===== src/rtl/frame_write_arbiter.sv =====
// Single owner of the frameRAM write port: read-modify-write of 4-bit trail pixels from the
// red and blue bike engines, trail/wall collision reporting, and a full-screen clear sweep.
module frame_write_arbiter #(
   parameter int unsigned H_RES      = 640,
   parameter int unsigned V_RES      = 480,
   parameter logic [3:0]  BG_COLOR   = 4'h0,
   parameter logic [15:0] CLEAR_WORD = 16'h0000
) (
   input  logic        Clk,
   input  logic        Reset,
   input  logic        clear_start,
   output logic        clear_busy,
   input  logic        red_req,
   input  logic [9:0]  red_x,
   input  logic [9:0]  red_y,
   input  logic [3:0]  red_color,
   output logic        red_ack,
   output logic        red_hit,
   input  logic        blue_req,
   input  logic [9:0]  blue_x,
   input  logic [9:0]  blue_y,
   input  logic [3:0]  blue_color,
   output logic        blue_ack,
   output logic        blue_hit,
   output logic [18:0] fb_rd_addr,
   input  logic [15:0] fb_rd_data,
   output logic        fb_we,
   output logic [18:0] fb_wr_addr,
   output logic [15:0] fb_wr_data
);

   localparam int unsigned NUM_WORDS = H_RES * V_RES / 2;
   localparam logic [18:0] LAST_ADDR = 19'(NUM_WORDS - 1);
   localparam logic [10:0] H_LIM     = 11'(H_RES);
   localparam logic [10:0] V_LIM     = 11'(V_RES);

   typedef enum logic [2:0] {IDLE, READ, CHECK, WRITE, CLEAR} state_t;

   state_t      state;
   logic        last_blue;
   logic        gnt_blue;
   logic        oor_q;
   logic        odd_q;
   logic [3:0]  color_q;
   logic [18:0] addr_q;
   logic [15:0] merged_q;
   logic        hit_q;
   logic        clear_pend;

   logic        pick_blue;
   logic [9:0]  sel_x;
   logic [9:0]  sel_y;
   logic [3:0]  sel_color;
   logic        sel_oor;
   logic [18:0] sel_addr;
   logic [3:0]  cur_nib;
   logic [15:0] merged;

   // For the 640-wide screen y*320 is (y<<8)+(y<<6); other widths fall back to a constant multiply.
   function automatic logic [18:0] word_addr(input logic [9:0] px, input logic [9:0] py);
      logic [18:0] y19;
      y19 = {9'd0, py};
      if (H_RES == 640)
         return (y19 << 8) + (y19 << 6) + {10'd0, px[9:1]};
      else
         return 19'(py * (H_RES / 2)) + {10'd0, px[9:1]};
   endfunction

   // Round-robin: on a tie the requester that was not granted last wins.
   always_comb begin
      pick_blue = blue_req && (!red_req || !last_blue);
      sel_x     = pick_blue ? blue_x     : red_x;
      sel_y     = pick_blue ? blue_y     : red_y;
      sel_color = pick_blue ? blue_color : red_color;
      sel_oor   = ({1'b0, sel_x} >= H_LIM) || ({1'b0, sel_y} >= V_LIM);
      sel_addr  = word_addr(sel_x, sel_y);
   end

   always_comb begin
      cur_nib = odd_q ? fb_rd_data[11:8] : fb_rd_data[3:0];
      merged  = fb_rd_data;
      if (odd_q)
         merged[11:8] = color_q;
      else
         merged[3:0]  = color_q;
   end

   always_ff @(posedge Clk) begin
      if (Reset) begin
         state      <= IDLE;
         last_blue  <= 1'b1;
         gnt_blue   <= 1'b0;
         oor_q      <= 1'b0;
         odd_q      <= 1'b0;
         color_q    <= '0;
         addr_q     <= '0;
         merged_q   <= '0;
         hit_q      <= 1'b0;
         clear_pend <= 1'b0;
         clear_busy <= 1'b0;
         red_ack    <= 1'b0;
         red_hit    <= 1'b0;
         blue_ack   <= 1'b0;
         blue_hit   <= 1'b0;
         fb_rd_addr <= '0;
         fb_we      <= 1'b0;
         fb_wr_addr <= '0;
         fb_wr_data <= '0;
      end else begin
         red_ack  <= 1'b0;
         red_hit  <= 1'b0;
         blue_ack <= 1'b0;
         blue_hit <= 1'b0;
         fb_we    <= 1'b0;

         if (clear_start && (state == READ || state == CHECK || state == WRITE))
            clear_pend <= 1'b1;

         case (state)
            IDLE: begin
               if (clear_start || clear_pend) begin
                  state      <= CLEAR;
                  clear_pend <= 1'b0;
                  clear_busy <= 1'b1;
                  fb_we      <= 1'b1;
                  fb_wr_addr <= '0;
                  fb_wr_data <= CLEAR_WORD;
               end else if (red_req || blue_req) begin
                  state     <= READ;
                  gnt_blue  <= pick_blue;
                  last_blue <= pick_blue;
                  oor_q     <= sel_oor;
                  odd_q     <= sel_x[0];
                  color_q   <= sel_color;
                  addr_q    <= sel_addr;
                  if (!sel_oor)
                     fb_rd_addr <= sel_addr;
               end
            end

            // Off-screen targets retire here as a wall hit without touching memory.
            READ: begin
               if (oor_q) begin
                  red_ack  <= ~gnt_blue;
                  red_hit  <= ~gnt_blue;
                  blue_ack <= gnt_blue;
                  blue_hit <= gnt_blue;
                  state    <= IDLE;
               end else begin
                  state <= CHECK;
               end
            end

            CHECK: begin
               hit_q    <= (cur_nib != BG_COLOR);
               merged_q <= merged;
               state    <= WRITE;
            end

            WRITE: begin
               fb_we      <= 1'b1;
               fb_wr_addr <= addr_q;
               fb_wr_data <= merged_q;
               red_ack    <= ~gnt_blue;
               red_hit    <= ~gnt_blue & hit_q;
               blue_ack   <= gnt_blue;
               blue_hit   <= gnt_blue & hit_q;
               state      <= IDLE;
            end

            CLEAR: begin
               if (fb_wr_addr == LAST_ADDR) begin
                  clear_busy <= 1'b0;
                  state      <= IDLE;
               end else begin
                  fb_we      <= 1'b1;
                  fb_wr_addr <= fb_wr_addr + 19'd1;
               end
            end

            default: state <= IDLE;
         endcase
      end
   end

endmodule

===== config.mk =====
export PLATFORM = asap7
export DESIGN_NAME = frame_write_arbiter
export DESIGN_NICKNAME = d
export VERILOG_FILES = /design/src/rtl/frame_write_arbiter.sv
export SDC_FILE = /design/constraint.sdc
export NUM_CORES = 1
export LEC_CHECK = 0
export BUFFER_PORTS_ARGS = -buffer_cell BUFx2_ASAP7_75t_R
export CORE_UTILIZATION = 25
export CORNER = BC
export CTS_BUF_LIST = BUFx2_ASAP7_75t_R BUFx4_ASAP7_75t_R BUFx8_ASAP7_75t_R
export DETAILED_ROUTE_END_ITERATION = 10
export PLACE_DENSITY = 0.52
export SLEW_MARGIN = 40
export SYNTH_ARGS = -nofsm -noshare
export SYNTH_HDL_FRONTEND = slang
export SYNTH_SLANG_ARGS = --single-unit

===== constraint.sdc =====
# times in ps, capacitances in fF
create_clock -name Clk -period 452 [get_ports Clk]
set_input_delay 22.6 -clock Clk [delete_from_list [all_inputs] [get_ports Clk]]
set_output_delay 22.6 -clock Clk [all_outputs]
set_load 2 [all_outputs]

# Yosys cells after proc, flatten, opt, wreduce, memory -nomap -nowiden

Index checks and enable logic that the tools add are counted.

Flip-flop bits (word level): 108
Input bits: 69
Output and inout port bits: 60
Logic and storage cells: 90

$add $sub $neg: 3
$lt $le $gt $ge: 2
Eq/ne operators: 9
Mux-type cells: 31
Bitwise logic cells: 5
Reductions and logical operators: 21

Operators by type and width:

| kind                                                               | number |
|---|---|
| case mux 19 bit (3 select lines)                                   | 1 |
| two-way mux 19 bit                                                 | 2 |
| case mux 16 bit (2 select lines)                                   | 1 |
| two-way mux 10 bit                                                 | 2 |
| adder 18 x 16 -> 19 bit                                            | 1 |
| adder 19 x 1 -> 19 bit, second input constant                      | 1 |
| adder 19 x 9 -> 19 bit                                             | 1 |
| == test 19 x 18 -> 1 bit, second input constant                    | 1 |
| two-way mux 16 bit                                                 | 1 |
| two-way mux 4 bit                                                  | 4 |
| case mux 3 bit (4 select lines)                                    | 1 |
| greater-or-equal comparator 10 bit, second input constant          | 1 |
| greater-or-equal comparator 10 x 9 -> 1 bit, second input constant | 1 |
| case mux 1 bit (2 select lines)                                    | 5 |
| two-way mux 1 bit                                                  | 9 |
| two-way mux 3 bit                                                  | 3 |
| AND reduction 3 bit                                                | 3 |
| == test 3 x 2 -> 1 bit, second input constant                      | 2 |
| logical OR 1 bit                                                   | 6 |
| != test 2 bit, second input constant                               | 3 |
| AND reduction 2 bit                                                | 2 |
| AND reduction 4 bit                                                | 1 |
| nonzero test 2 bit                                                 | 2 |
| nonzero test 4 bit                                                 | 1 |
| other kinds (11)                                                   | 16 |

# Depth between registers and ports, before layout

Gate-level depths: netlist (run 1).

Word-level depth: 8
Depth in mapped cells: 19
Depth with buffers taken out: 16

# Worst setup path before layout (run 1)

Ideal clock, no wire load.

Path type: reg2reg
Start point: reg last_blue
End point: reg addr_q[15]
Setup time: 13.9 ps
Arrival time: 416.9 ps
Data required time: 438.1 ps
Slack: 21.1 ps
Cell stages (with the launch flop): 18
Buffers on the path: 3
Period minus slack after synthesis: 430.9 ps
Cells stage by stage: DFFHQNx1 OAI21x1 BUFx3 BUFx2 AO21x1 FAx1 INVx1 FAx1 INVx1 OA21x2 OA31x2 OA211x2 AO221x1 BUFx2 AO221x1 OA31x2 OR3x1 AOI21x1

Cells in the longest elaborated chain, start to end: 6
Elaborated cells between the ends (all ways): 7
Classes of those cells: add/sub: 2; mux: 2; reduce/logical: 3

RTL lines:

| what                     | line | RTL |
|---|---|---|
| start: declaration       | 40   | `logic last_blue;` |
| start signal: assignment | 131  | `last_blue <= pick_blue;` |
| logical NOT 1 bit *      | 71   | `pick_blue = blue_req && (!red_req \|\| !last_blue);` |
| logical OR 1 bit *       | 71   |  |
| logical AND 1 bit *      | 71   |  |
| two-way mux 10 bit       | 73   | `sel_y = pick_blue ? blue_y : red_y;` |
| adder 18 x 16 -> 19 bit  | 64   | `return (y19 << 8) + (y19 << 6) + {10'd0, px[9:1]};` |
| adder 19 x 9 -> 19 bit * | 64   |  |
| end signal: assignment   | 135  | `addr_q <= sel_addr;` |
| end: declaration         | 45   | `logic [18:0] addr_q;` |

Every way passes the cells marked *; elsewhere a longest branch is shown, timed or not.
A chain may end at the register's enable or synchronous reset.

# Worst setup path in the final report (run 1)

Start point: reg last_blue
End point: reg fb_rd_addr[17]

Cells in the longest elaborated chain, start to end: 8
Elaborated cells between the ends (all ways): 12
Classes of those cells: add/sub: 2; order compare: 2; mux: 2; bitwise: 1; reduce/logical: 5

RTL lines:

| what                                                            | line | RTL |
|---|---|---|
| logical NOT 1 bit *                                             | 71   |  |
| logical OR 1 bit *                                              | 71   |  |
| logical AND 1 bit *                                             | 71   |  |
| branches (longest 5 deep; another with adder 18 x 16 -> 19 bit) | n/a  |  |
| end signal: assignment                                          | 137  | `fb_rd_addr <= sel_addr;` |
| end: declaration                                                | 25   | `output logic [18:0] fb_rd_addr,` |

Mark *: on every way between the ends.

==> results of run 1 <==
[per-stage QoR]
step / hold WS (ps) / utilization, % / setup slack (ps)
after floorplan: 30.2 / - / 21.1
after global placement: 36.6 / 28.3 / 32.3
after detailed placement: 37.3 / 28.3 / 27.9
after CTS: 0.135 / 29.4 / 28.0
after global routing: 0.0907 / 29.4 / 10.5
final: 2.27 / 29.4 / 26.0
[worst paths after layout]
check | endpoint | cells past startpoint
min reg2reg | fb_rd_addr[17] | 1
min | merged_q[4] | 3
max reg2reg | fb_rd_addr[17] | 16
max | fb_rd_addr[17] | 16
[power groups by stage]
stage / sequential [mW] / clock [mW] / combinational, mW
5_1_grt: 0.443 / 0.223 / 0.365
4_1_cts: 0.441 / 0.213 / 0.348
3_3_place_gp: 0.456 / 0 / 0.343
3_5_place_dp: 0.456 / 0 / 0.343
2_1_floorplan: 0.447 / 0 / 0.297
6_report: 0.440 / 0.210 / 0.347
[flip-flops by register name (all words and copies together) (netlist names), 3 cells and up]
name and flops:
color_q 4, fb_rd_addr 19, state 3, merged_q 16, fb_wr_addr 19, fb_wr_data 16, addr_q 19
[layout make-up]
class	instances	share of cell area (%)
clock buffers	11	1.20
inverters	88	3.66
multi-input cells	487	49.5
flip-flops and latches	108	29.7
clock inverters	5	0.674
repair buffers	165	11.5
well taps	140	3.85
[cell usage in the layout (no fill, tap or decap), drive strengths merged]
cell,netlist,final
AND2,44,44
OR5,2,2
FA,2,2
OR3,35,35
DFFHQN,108,108
XNOR2,20,20
OR4,4,4
AOI221,3,3
AO22,4,4
AO21,47,47
CKINVDC,0,1
OA21,33,33
INV,88,92
OA31,3,3
AO211,1,1
XOR2,7,7
NOR2,39,39
OAI21,7,7
AO32,3,3
MAJ,2,2
AO221,7,7
NOR3,1,1
AOI211,12,12
OA211,78,78
AO222,1,1
AND5,1,1
AND3,18,18
OAI22,2,2
OA222,4,4
AOI21,18,18
OA33,6,6
OR2,13,13
BUF,49,176
AND4,4,4
NAND2,66,66
[kinds of logic after synthesis]
kind of cell | Yosys count | share of synthesized area, %
adder cells (fa/ha/maj) | 4 | 0.733
flip-flops | 108 | 34.4
AO/OA/AOI/OAI | 229 | 29.5
XOR/XNOR | 27 | 4.73
buffers and inverters | 137 | 8.28
AND/OR/NAND/NOR | 227 | 22.3
[per-layer routing]
layer / routed length, um / GRT usage, % / share of wire, %
M2: 1010 / 14.9 / 45
M3: 988 / 10.9 / 44
M4: 197 / 2.25 / 8.7
M5: 64 / 1.64 / 2.8
M6: 3 / 0 / 0.13
M7: 0 / 0 / 0
[worst reg2reg max path: cells and delay by family, from the launching register on]
kind | cells | stage delay, ps
compound gates | 7 | 156
fa+ha+maj | 2 | 74
buf+inv | 4 | 76
flops | 1 | 49
simple gates | 3 | 58
[repair_timing]
action | CTS | global route
hold buffers | 23 | 4
hold endpoints to repair | 23 | 4
gates resized for setup | 0 | 0
==> flow_summary.toml, run 1 <==
[sta]
rsz0062_at_grt = "false"
finalCritPeriodShare_pct = 94.3
hold_violations = 0
max_slew_margin_pct = 46.9
maxSlewViolCount = 0
setup_violations = 0
period_needed_ps = 426
worst_pin_slew_ps = 170
fmax_mhz = 2350
finalSetupTns_ps = 0
fin_skew_ps = 4.53

[critical_path]
reg2reg_from = "last_blue"
start_kind = "register"
cp-end-kind = "register"
critPathBufInv = 4
crit_family = "compound AO/OA/AOI/OAI gates"
cp_max_fo = 11
critPathSlowestCell = "DFFHQNx1"
r2r_slack_ps = 26
crit_type = "register to register"
crit_arrival_ps = 465
crit_chain = "BUFx3, OA211x2, AOI21x1, INVx2, FAx1, INVx1, FAx1, INVx1, OA21x2, OA31x2, OR3x1, AO221x1, NOR3x1, OR3x1, AO21x1, OAI22x1"
cp.required_ps = 491
startpoint = "last_blue"
cpPeakStageDelay_ps = 49

[layout]
final-instance-count-excl-fill = 1004
drive_gt1_share_pct = 46.8
final_area_um2 = 106
antennaDiodeCount = 0
n_fill_cell = 1780
multi_input_area_um2 = 52.4
area_delta_synth_final_pct = 15.9
final_net_count = 930
seqCellArea_um2 = 31.5

[clock_network]
cts_setup_buffers = 0
cts.sinks = 108
cts-root-buf = "BUFx4"
insertion_delay_ps = 52
cts.path.max_buffers = 2
h-tree-depth = 3
cts_tree = "done"
clk_pin_slew_ps = 26
numCtsBuffers = 9

[power]
sequentialPowerShare_pct = 44.2
netSwitchingFraction_pct = 34.2
peakVddDrop_v = 0.00213
p_leak_nw = 67.4
internal-power_uw = 656
comb_power_share_pct = 34.8
power_uw = 997
clockPowerShare_pct = 21.0
power_density_nw_per_um2 = 9400
power.switching_uw = 341

[die]
io_pins = 129
initial_core_util_pct = 25.4
die_y_um = 21.1
core-area_um2 = 360
die_w_um = 21.1
dieArea_um2 = 447
num_rows = 70

[global_route]
grt_pass1_wl_mm = 3.45
grt_max_degree = 47
globalRouteOverflowTotal = 0
track_usage_pct = 6.05
grt_pass1_vias = 6397

[yosys]
syn_area_um2 = 91.5
ys.flop_type = "DFFHQNx1"
synth_nets = 803
synth-async-reset-ratio_pct = 0
ys_ff_latch = 108
synthTopCellsByArea = "DFFHQNx1 34%, OA211x2 9.9%, NAND2x1 6.3%"
yosysTopAreaCell = "DFFHQNx1"
synth_cells = 732
yosysUniqueCellTypes = 43
yosysTopAreaCellShare_pct = 34.4
synth_most_common_cell = "DFFHQNx1"
yosysWarnings = 1
synth_commonest_cells = "108 x DFFHQNx1, 86 x INVx1, 78 x OA211x2"
synth.yosys.seq_area_share_pct = 34.4
avgSynthCellArea_um2 = 0.125

[job]
maxCapViolCount = 0

[route]
ant_nets = 0
drt-initial-drc-count = 130
num_vias = 6854
routed_via_density = 6.83
wl_per_cell_um = 2.26
remaining_drc_errors = 0
routed_wl_mm = 2.27
firstDrtPassIters = 4

[place]
hpwl_mm = 1.73
place_inst = 961
portBuffers = 128
place_congestion = 0.541
detailed_place.area_um2 = 102

[worst_hold_path]
worstHoldStart = "fb_rd_data[4]"
min_path_type = "primary input to register"

[run_status]
outcome = "completed"
(Power assumes the default switching activity.)
==> run 2: changes to the inputs <==
--- a/config.mk
+++ b/config.mk
@@ -10,7 +10,7 @@
 export CORNER = BC
 export CTS_BUF_LIST = BUFx2_ASAP7_75t_R BUFx4_ASAP7_75t_R BUFx8_ASAP7_75t_R
 export DETAILED_ROUTE_END_ITERATION = 10
-export PLACE_DENSITY = 0.52
+export PLACE_DENSITY_LB_ADDON = 0.08
 export SLEW_MARGIN = 40
 export SYNTH_ARGS = -nofsm -noshare
 export SYNTH_HDL_FRONTEND = slang
==> run 2 against run 1 <==
  * Final area shrank 0.40%
  * Hold slack improved by 1.5 ps
  * Setup slack worse by 5.1 ps
  * Non-clock buffer count unchanged
  * Maximum frequency fell by 1.2%
  * Sequential power is essentially flat
  * Count of clock-buffer cells in the layout decreased by 1
  * Clock skew rose by 0.93 ps
  * Core utilization shrank 0.12 points
  * Register-to-register slack worse by 5 ps
  * Critical path type unchanged
==> flow_summary.toml, run 2 (same netlist as run 1, synthesis figures left out) <==
[critical_path]
r2r_slack_ps = 21
crit_chain = "BUFx3, OA211x2, AOI21x1, INVx2, FAx1, INVx1, FAx1, INVx1, OA21x2, OA31x2, OR3x1, AO221x1, AOI221x1, AND4x1, OR3x1, AOI21x1"
critPathBufInv = 4
cp_max_fo = 11
cp-end-kind = "register"
cp.depth = 16
crit_type = "register to register"
endpoint = "addr_q[15]"
critPathSlowestCell = "DFFHQNx1"
worst_r2r_path_depth = 16
startpoint = "last_blue"
crit_arrival_ps = 471
reg2reg_from = "last_blue"
r2r-end = "addr_q[15]"
cpPeakStageDelay_ps = 49
crit_family = "compound AO/OA/AOI/OAI gates"
cp.required_ps = 492
start_kind = "register"

[clock_network]
cts-root-buf = "BUFx4"
numCtsBuffers = 9
h-tree-depth = 3
cts.sinks = 108
clk_pin_slew_ps = 27
cts.path.max_buffers = 2
cts_tree = "done"
insertion_delay_ps = 53

[route]
ant_nets = 0
routed_via_density = 7.00
num_vias = 7028
firstDrtPassIters = 3
wl_per_cell_um = 2.44
drt-initial-drc-count = 122
remaining_drc_errors = 0
routed_wl_mm = 2.45

[die]
die_w_um = 21.1
io_pins = 129
die_y_um = 21.1
initial_core_util_pct = 25.4
num_rows = 70
core-area_um2 = 360
dieArea_um2 = 447

[global_route]
globalRouteOverflowTotal = 0
grt_pass1_wl_mm = 3.78
grt_max_degree = 47
track_usage_pct = 6.67
grt_pass1_vias = 6776

[sta]
fin_skew_ps = 5.46
rsz0062_at_grt = "false"
setup_violations = 0
fin_hold_ws_ps = 3.78
finalCritPeriodShare_pct = 95.4
period_needed_ps = 431
finalSetupTns_ps = 0
worst_pin_slew_ps = 180
hold_violations = 0
max_slew_margin_pct = 43.9
maxSlewViolCount = 0
fmax_mhz = 2320

[power]
netSwitchingFraction_pct = 35.3
internal-power_uw = 640
power_uw = 989
clockPowerShare_pct = 20.0
power_density_nw_per_um2 = 9360
peakVddDrop_v = 0.00194
p_leak_nw = 67.2
power.switching_uw = 349
comb_power_share_pct = 35.3
sequentialPowerShare_pct = 44.7

[layout]
final_net_count = 930
n_fill_cell = 1745
drive_gt1_share_pct = 46.8
final_area_um2 = 106
final_common_cell = "BUFx2"
antennaDiodeCount = 0
layout_common_cells = "157 x BUFx2, 108 x DFFHQNx1, 86 x INVx1, 78 x OA211x2, 66 x NAND2x1"
reg_top3 = "addr_q x19, fb_rd_addr x19, fb_wr_addr x19"
final_core_util_pct = 29.3
area_delta_synth_final_pct = 15.4

[place]
hpwl_mm = 1.87
place_congestion = 0.530
detailed_place.area_um2 = 102
portBuffers = 128

[run_status]
outcome = "completed"

[job]
maxCapViolCount = 0

[worst_hold_path]
min_path_type = "primary input to register"
## run 2: cell count changes in the layout (fill, tap and decap cells not counted), sizes merged
cell,change
INV,+2
CKINVDC,-1
BUF,-1
## run 2: power groups by stage
stage | clock network, mW | registers, mW | logic, mW
finish | 0.198 | 0.442 | 0.349
global route | 0.212 | 0.445 | 0.370
CTS | 0.203 | 0.442 | 0.352
detailed placement | 0 | 0.457 | 0.346
global placement | 0 | 0.457 | 0.345
floorplan | 0 | 0.447 | 0.297
## run 2: worst min path at each step
stage / from / to / slack [ps] / cells after the start
after floorplan: clear_start / clear_pend / 30 / 2
after global placement: fb_rd_addr[17] / fb_rd_addr[17] / 38 / 1
after detailed placement: fb_rd_addr[17] / fb_rd_addr[17] / 38 / 1
after CTS: red_x[2] / fb_rd_addr[1] / 0.3 / 3
after global routing: red_color[0] / color_q[0] / 0.1 / 3
final: clear_start / clear_pend / 4 / 4
## run 2: stage by stage
stage	cells	setup WS, ps
6_report	1004	20.9
5_1_grt	1004	4.16
4_1_cts	1001	23.6
3_5_place_dp	960	24.1
3_3_place_gp	960	29.9
2_1_floorplan	732	21.1
## run 2: area by class of cell
class,instances,area (um2),area share (%)
multi-input combinational,487,52.4,49.6
tap,140,4.08,3.86
sequential,108,31.5,29.8
inverter,88,3.88,3.67
clock buffer,10,0.991,0.939
timing repair buffer,165,12.2,11.5
clock inverter,6,0.583,0.552
## run 2: repair_timing
action                                 CTS  global route
setup buffers                            0             0
resized for setup                        0             0
hold buffers                            25             3
endpoints found under the hold margin   17             4
## run 2: worst reg2reg max path: stages, from the launching register on
cell      delay (ps)
DFFHQNx1          49
BUFx3             25
OA211x2           26
AOI21x1           16
INVx2             17
FAx1              47
INVx1             16
FAx1              27
INVx1             18
OA21x2            19
OA31x2            22
OR3x1             16
AO221x1           42
AOI221x1          25
AND4x1            21
OR3x1             23
AOI21x1            9
## run 2: per-layer routing
metal | vias up | global-route usage, % | wire (um)
M4 | 83 | 1.82 | 139
M6 | 0 | 0 | 0
M2 | 3869 | 15.8 | 1090
M3 | 295 | 13.0 | 1150
M1 | 2781 | - | -
M7 | - | 0 | 0
M5 | 0 | 1.91 | 76
==> run 3: changes to the inputs <==
--- a/config.mk
+++ b/config.mk
@@ -6,6 +6,8 @@
 export NUM_CORES = 1
 export LEC_CHECK = 0
 export BUFFER_PORTS_ARGS = -buffer_cell BUFx2_ASAP7_75t_R
+export CELL_PAD_IN_SITES_DETAIL_PLACEMENT = 0
+export CELL_PAD_IN_SITES_GLOBAL_PLACEMENT = 1
 export CORE_UTILIZATION = 25
 export CORNER = BC
 export CTS_BUF_LIST = BUFx2_ASAP7_75t_R BUFx4_ASAP7_75t_R BUFx8_ASAP7_75t_R
==> run 3 against run 2 <==
  * Critical path depth unchanged
  * Power grew 1.2%
  * Core utilization up 0.28 points
  * Critical path type unchanged
==> flow_summary.toml, run 3 (same netlist as run 1, synthesis figures left out) <==
[run_status]
outcome = "completed"

[critical_path]
crit_chain = "BUFx3, OA211x2, AOI21x1, INVx2, FAx1, INVx1, FAx1, INVx1, OA21x2, OA31x2, OA211x2, AO221x1, AO221x1, OA31x2, OR3x1, AOI21x1"
start_kind = "register"
cp_max_fo = 12
critPathSlowestCell = "DFFHQNx1"
cpPeakStageDelay_ps = 47
cp-end-kind = "register"
cp.required_ps = 492
crit_family = "compound AO/OA/AOI/OAI gates"
critPathBufInv = 4
r2r-end = "fb_rd_addr[15]"
r2r_slack_ps = 28
reg2reg_from = "last_blue"
worst_r2r_path_depth = 16
startpoint = "last_blue"
crit_arrival_ps = 465
crit_type = "register to register"

[sta]
fin_skew_ps = 4.89
worst_pin_slew_ps = 137
finalCritPeriodShare_pct = 93.9
setup_violations = 0
maxSlewViolCount = 0
finalSetupTns_ps = 0
fin_hold_ws_ps = 2.33
hold_violations = 0
rsz0062_at_grt = "false"
period_needed_ps = 424
fmax_mhz = 2360
max_slew_margin_pct = 57.3

[die]
initial_core_util_pct = 25.4
die_w_um = 21.1
io_pins = 129
die_y_um = 21.1
dieArea_um2 = 447
num_rows = 70
core-area_um2 = 360

[clock_network]
hold_buffers = 28
cts.sinks = 108
cts_tree = "done"
cts_setup_buffers = 0
cts.path.max_buffers = 2
insertion_delay_ps = 54
cts_resized = 0
clk_pin_slew_ps = 27
numCtsBuffers = 9
cts-root-buf = "BUFx4"
h-tree-depth = 3

[place]
place_congestion = 0.551
portBuffers = 128
hpwl_mm = 1.95

[power]
power_density_nw_per_um2 = 9380
power_mw = 1.00
peakVddDrop_v = 0.00189
p_leak_nw = 68.1

[layout]
multi_input_area_um2 = 52.4
area_delta_synth_final_pct = 16.5
reg_top3 = "addr_q x19, fb_rd_addr x19, fb_wr_addr x19"
drive_gt1_share_pct = 47.1
layout_common_cells = "158 x BUFx2, 108 x DFFHQNx1, 86 x INVx1, 78 x OA211x2, 66 x NAND2x1"
seqCellArea_um2 = 31.5
final_core_util_pct = 29.6
n_fill_cell = 1727
antennaDiodeCount = 0
final_common_cell = "BUFx2"
final_net_count = 935

[route]
firstDrtPassIters = 3
routed_wl_mm = 2.57
ant_nets = 0
num_vias = 7185
wl_per_cell_um = 2.55
drt-initial-drc-count = 141
remaining_drc_errors = 0
routed_via_density = 7.12

[worst_hold_path]
worstHoldStart = "Reset"
min_path_type = "primary input to register"
hold_path_end = "addr_q[15]"
holdPathStages = 2

[global_route]
track_usage_pct = 6.92
grt_pass1_vias = 6653
grt_max_degree = 47
grt_pass1_wl_mm = 3.85
globalRouteOverflowTotal = 0

[job]
maxCapViolCount = 0
run 3: metrics by stage:
step | std cells | instance area, um2 | setup slack, ps
after detailed placement | 961 | 102 | 33.3
final | 1009 | 107 | 27.5
after global routing | 1009 | 107 | 8.30
after CTS | 1005 | 106 | 28.8
after global placement | 961 | 102 | 37.6
after floorplan | 732 | 91.5 | 21.1
run 3: layer usage:
metal / vias to the layer above / wire, um / track usage (%)
M7: - / 0 / 0
M6: 0 / 0 / 0
M5: 0 / 74 / 1.94
M4: 83 / 158 / 2.05
M3: 333 / 1190 / 13.3
M2: 3978 / 1150 / 16.5
M1: 2791 / - / -
run 3: worst max path at each step:
stage	end	slack, ps	cells after the start
floorplan	addr_q[15]	21	17
global placement	addr_q[15]	38	18
detailed placement	fb_rd_addr[15]	33	18
CTS	fb_rd_addr[15]	29	16
global route	fb_rd_addr[17]	8	16
finish	fb_rd_addr[15]	28	16
run 3: area by class of cell:
class	count	share of cell area, %
clock buffer	9	0.861
clock inverter	7	1.03
inverter	88	3.64
multi-input combinational	487	49.2
sequential	108	29.5
tap	140	3.83
timing repair buffer	170	11.9
run 3: power breakdown:
group / total, mW / switching (mW) / leakage, nW / internal [mW]
clock network: 0.205 / 0.143 / 1.25 / 0.0616
logic: 0.354 / 0.185 / 49.2 / 0.169
registers: 0.442 / 0.0301 / 17.7 / 0.412
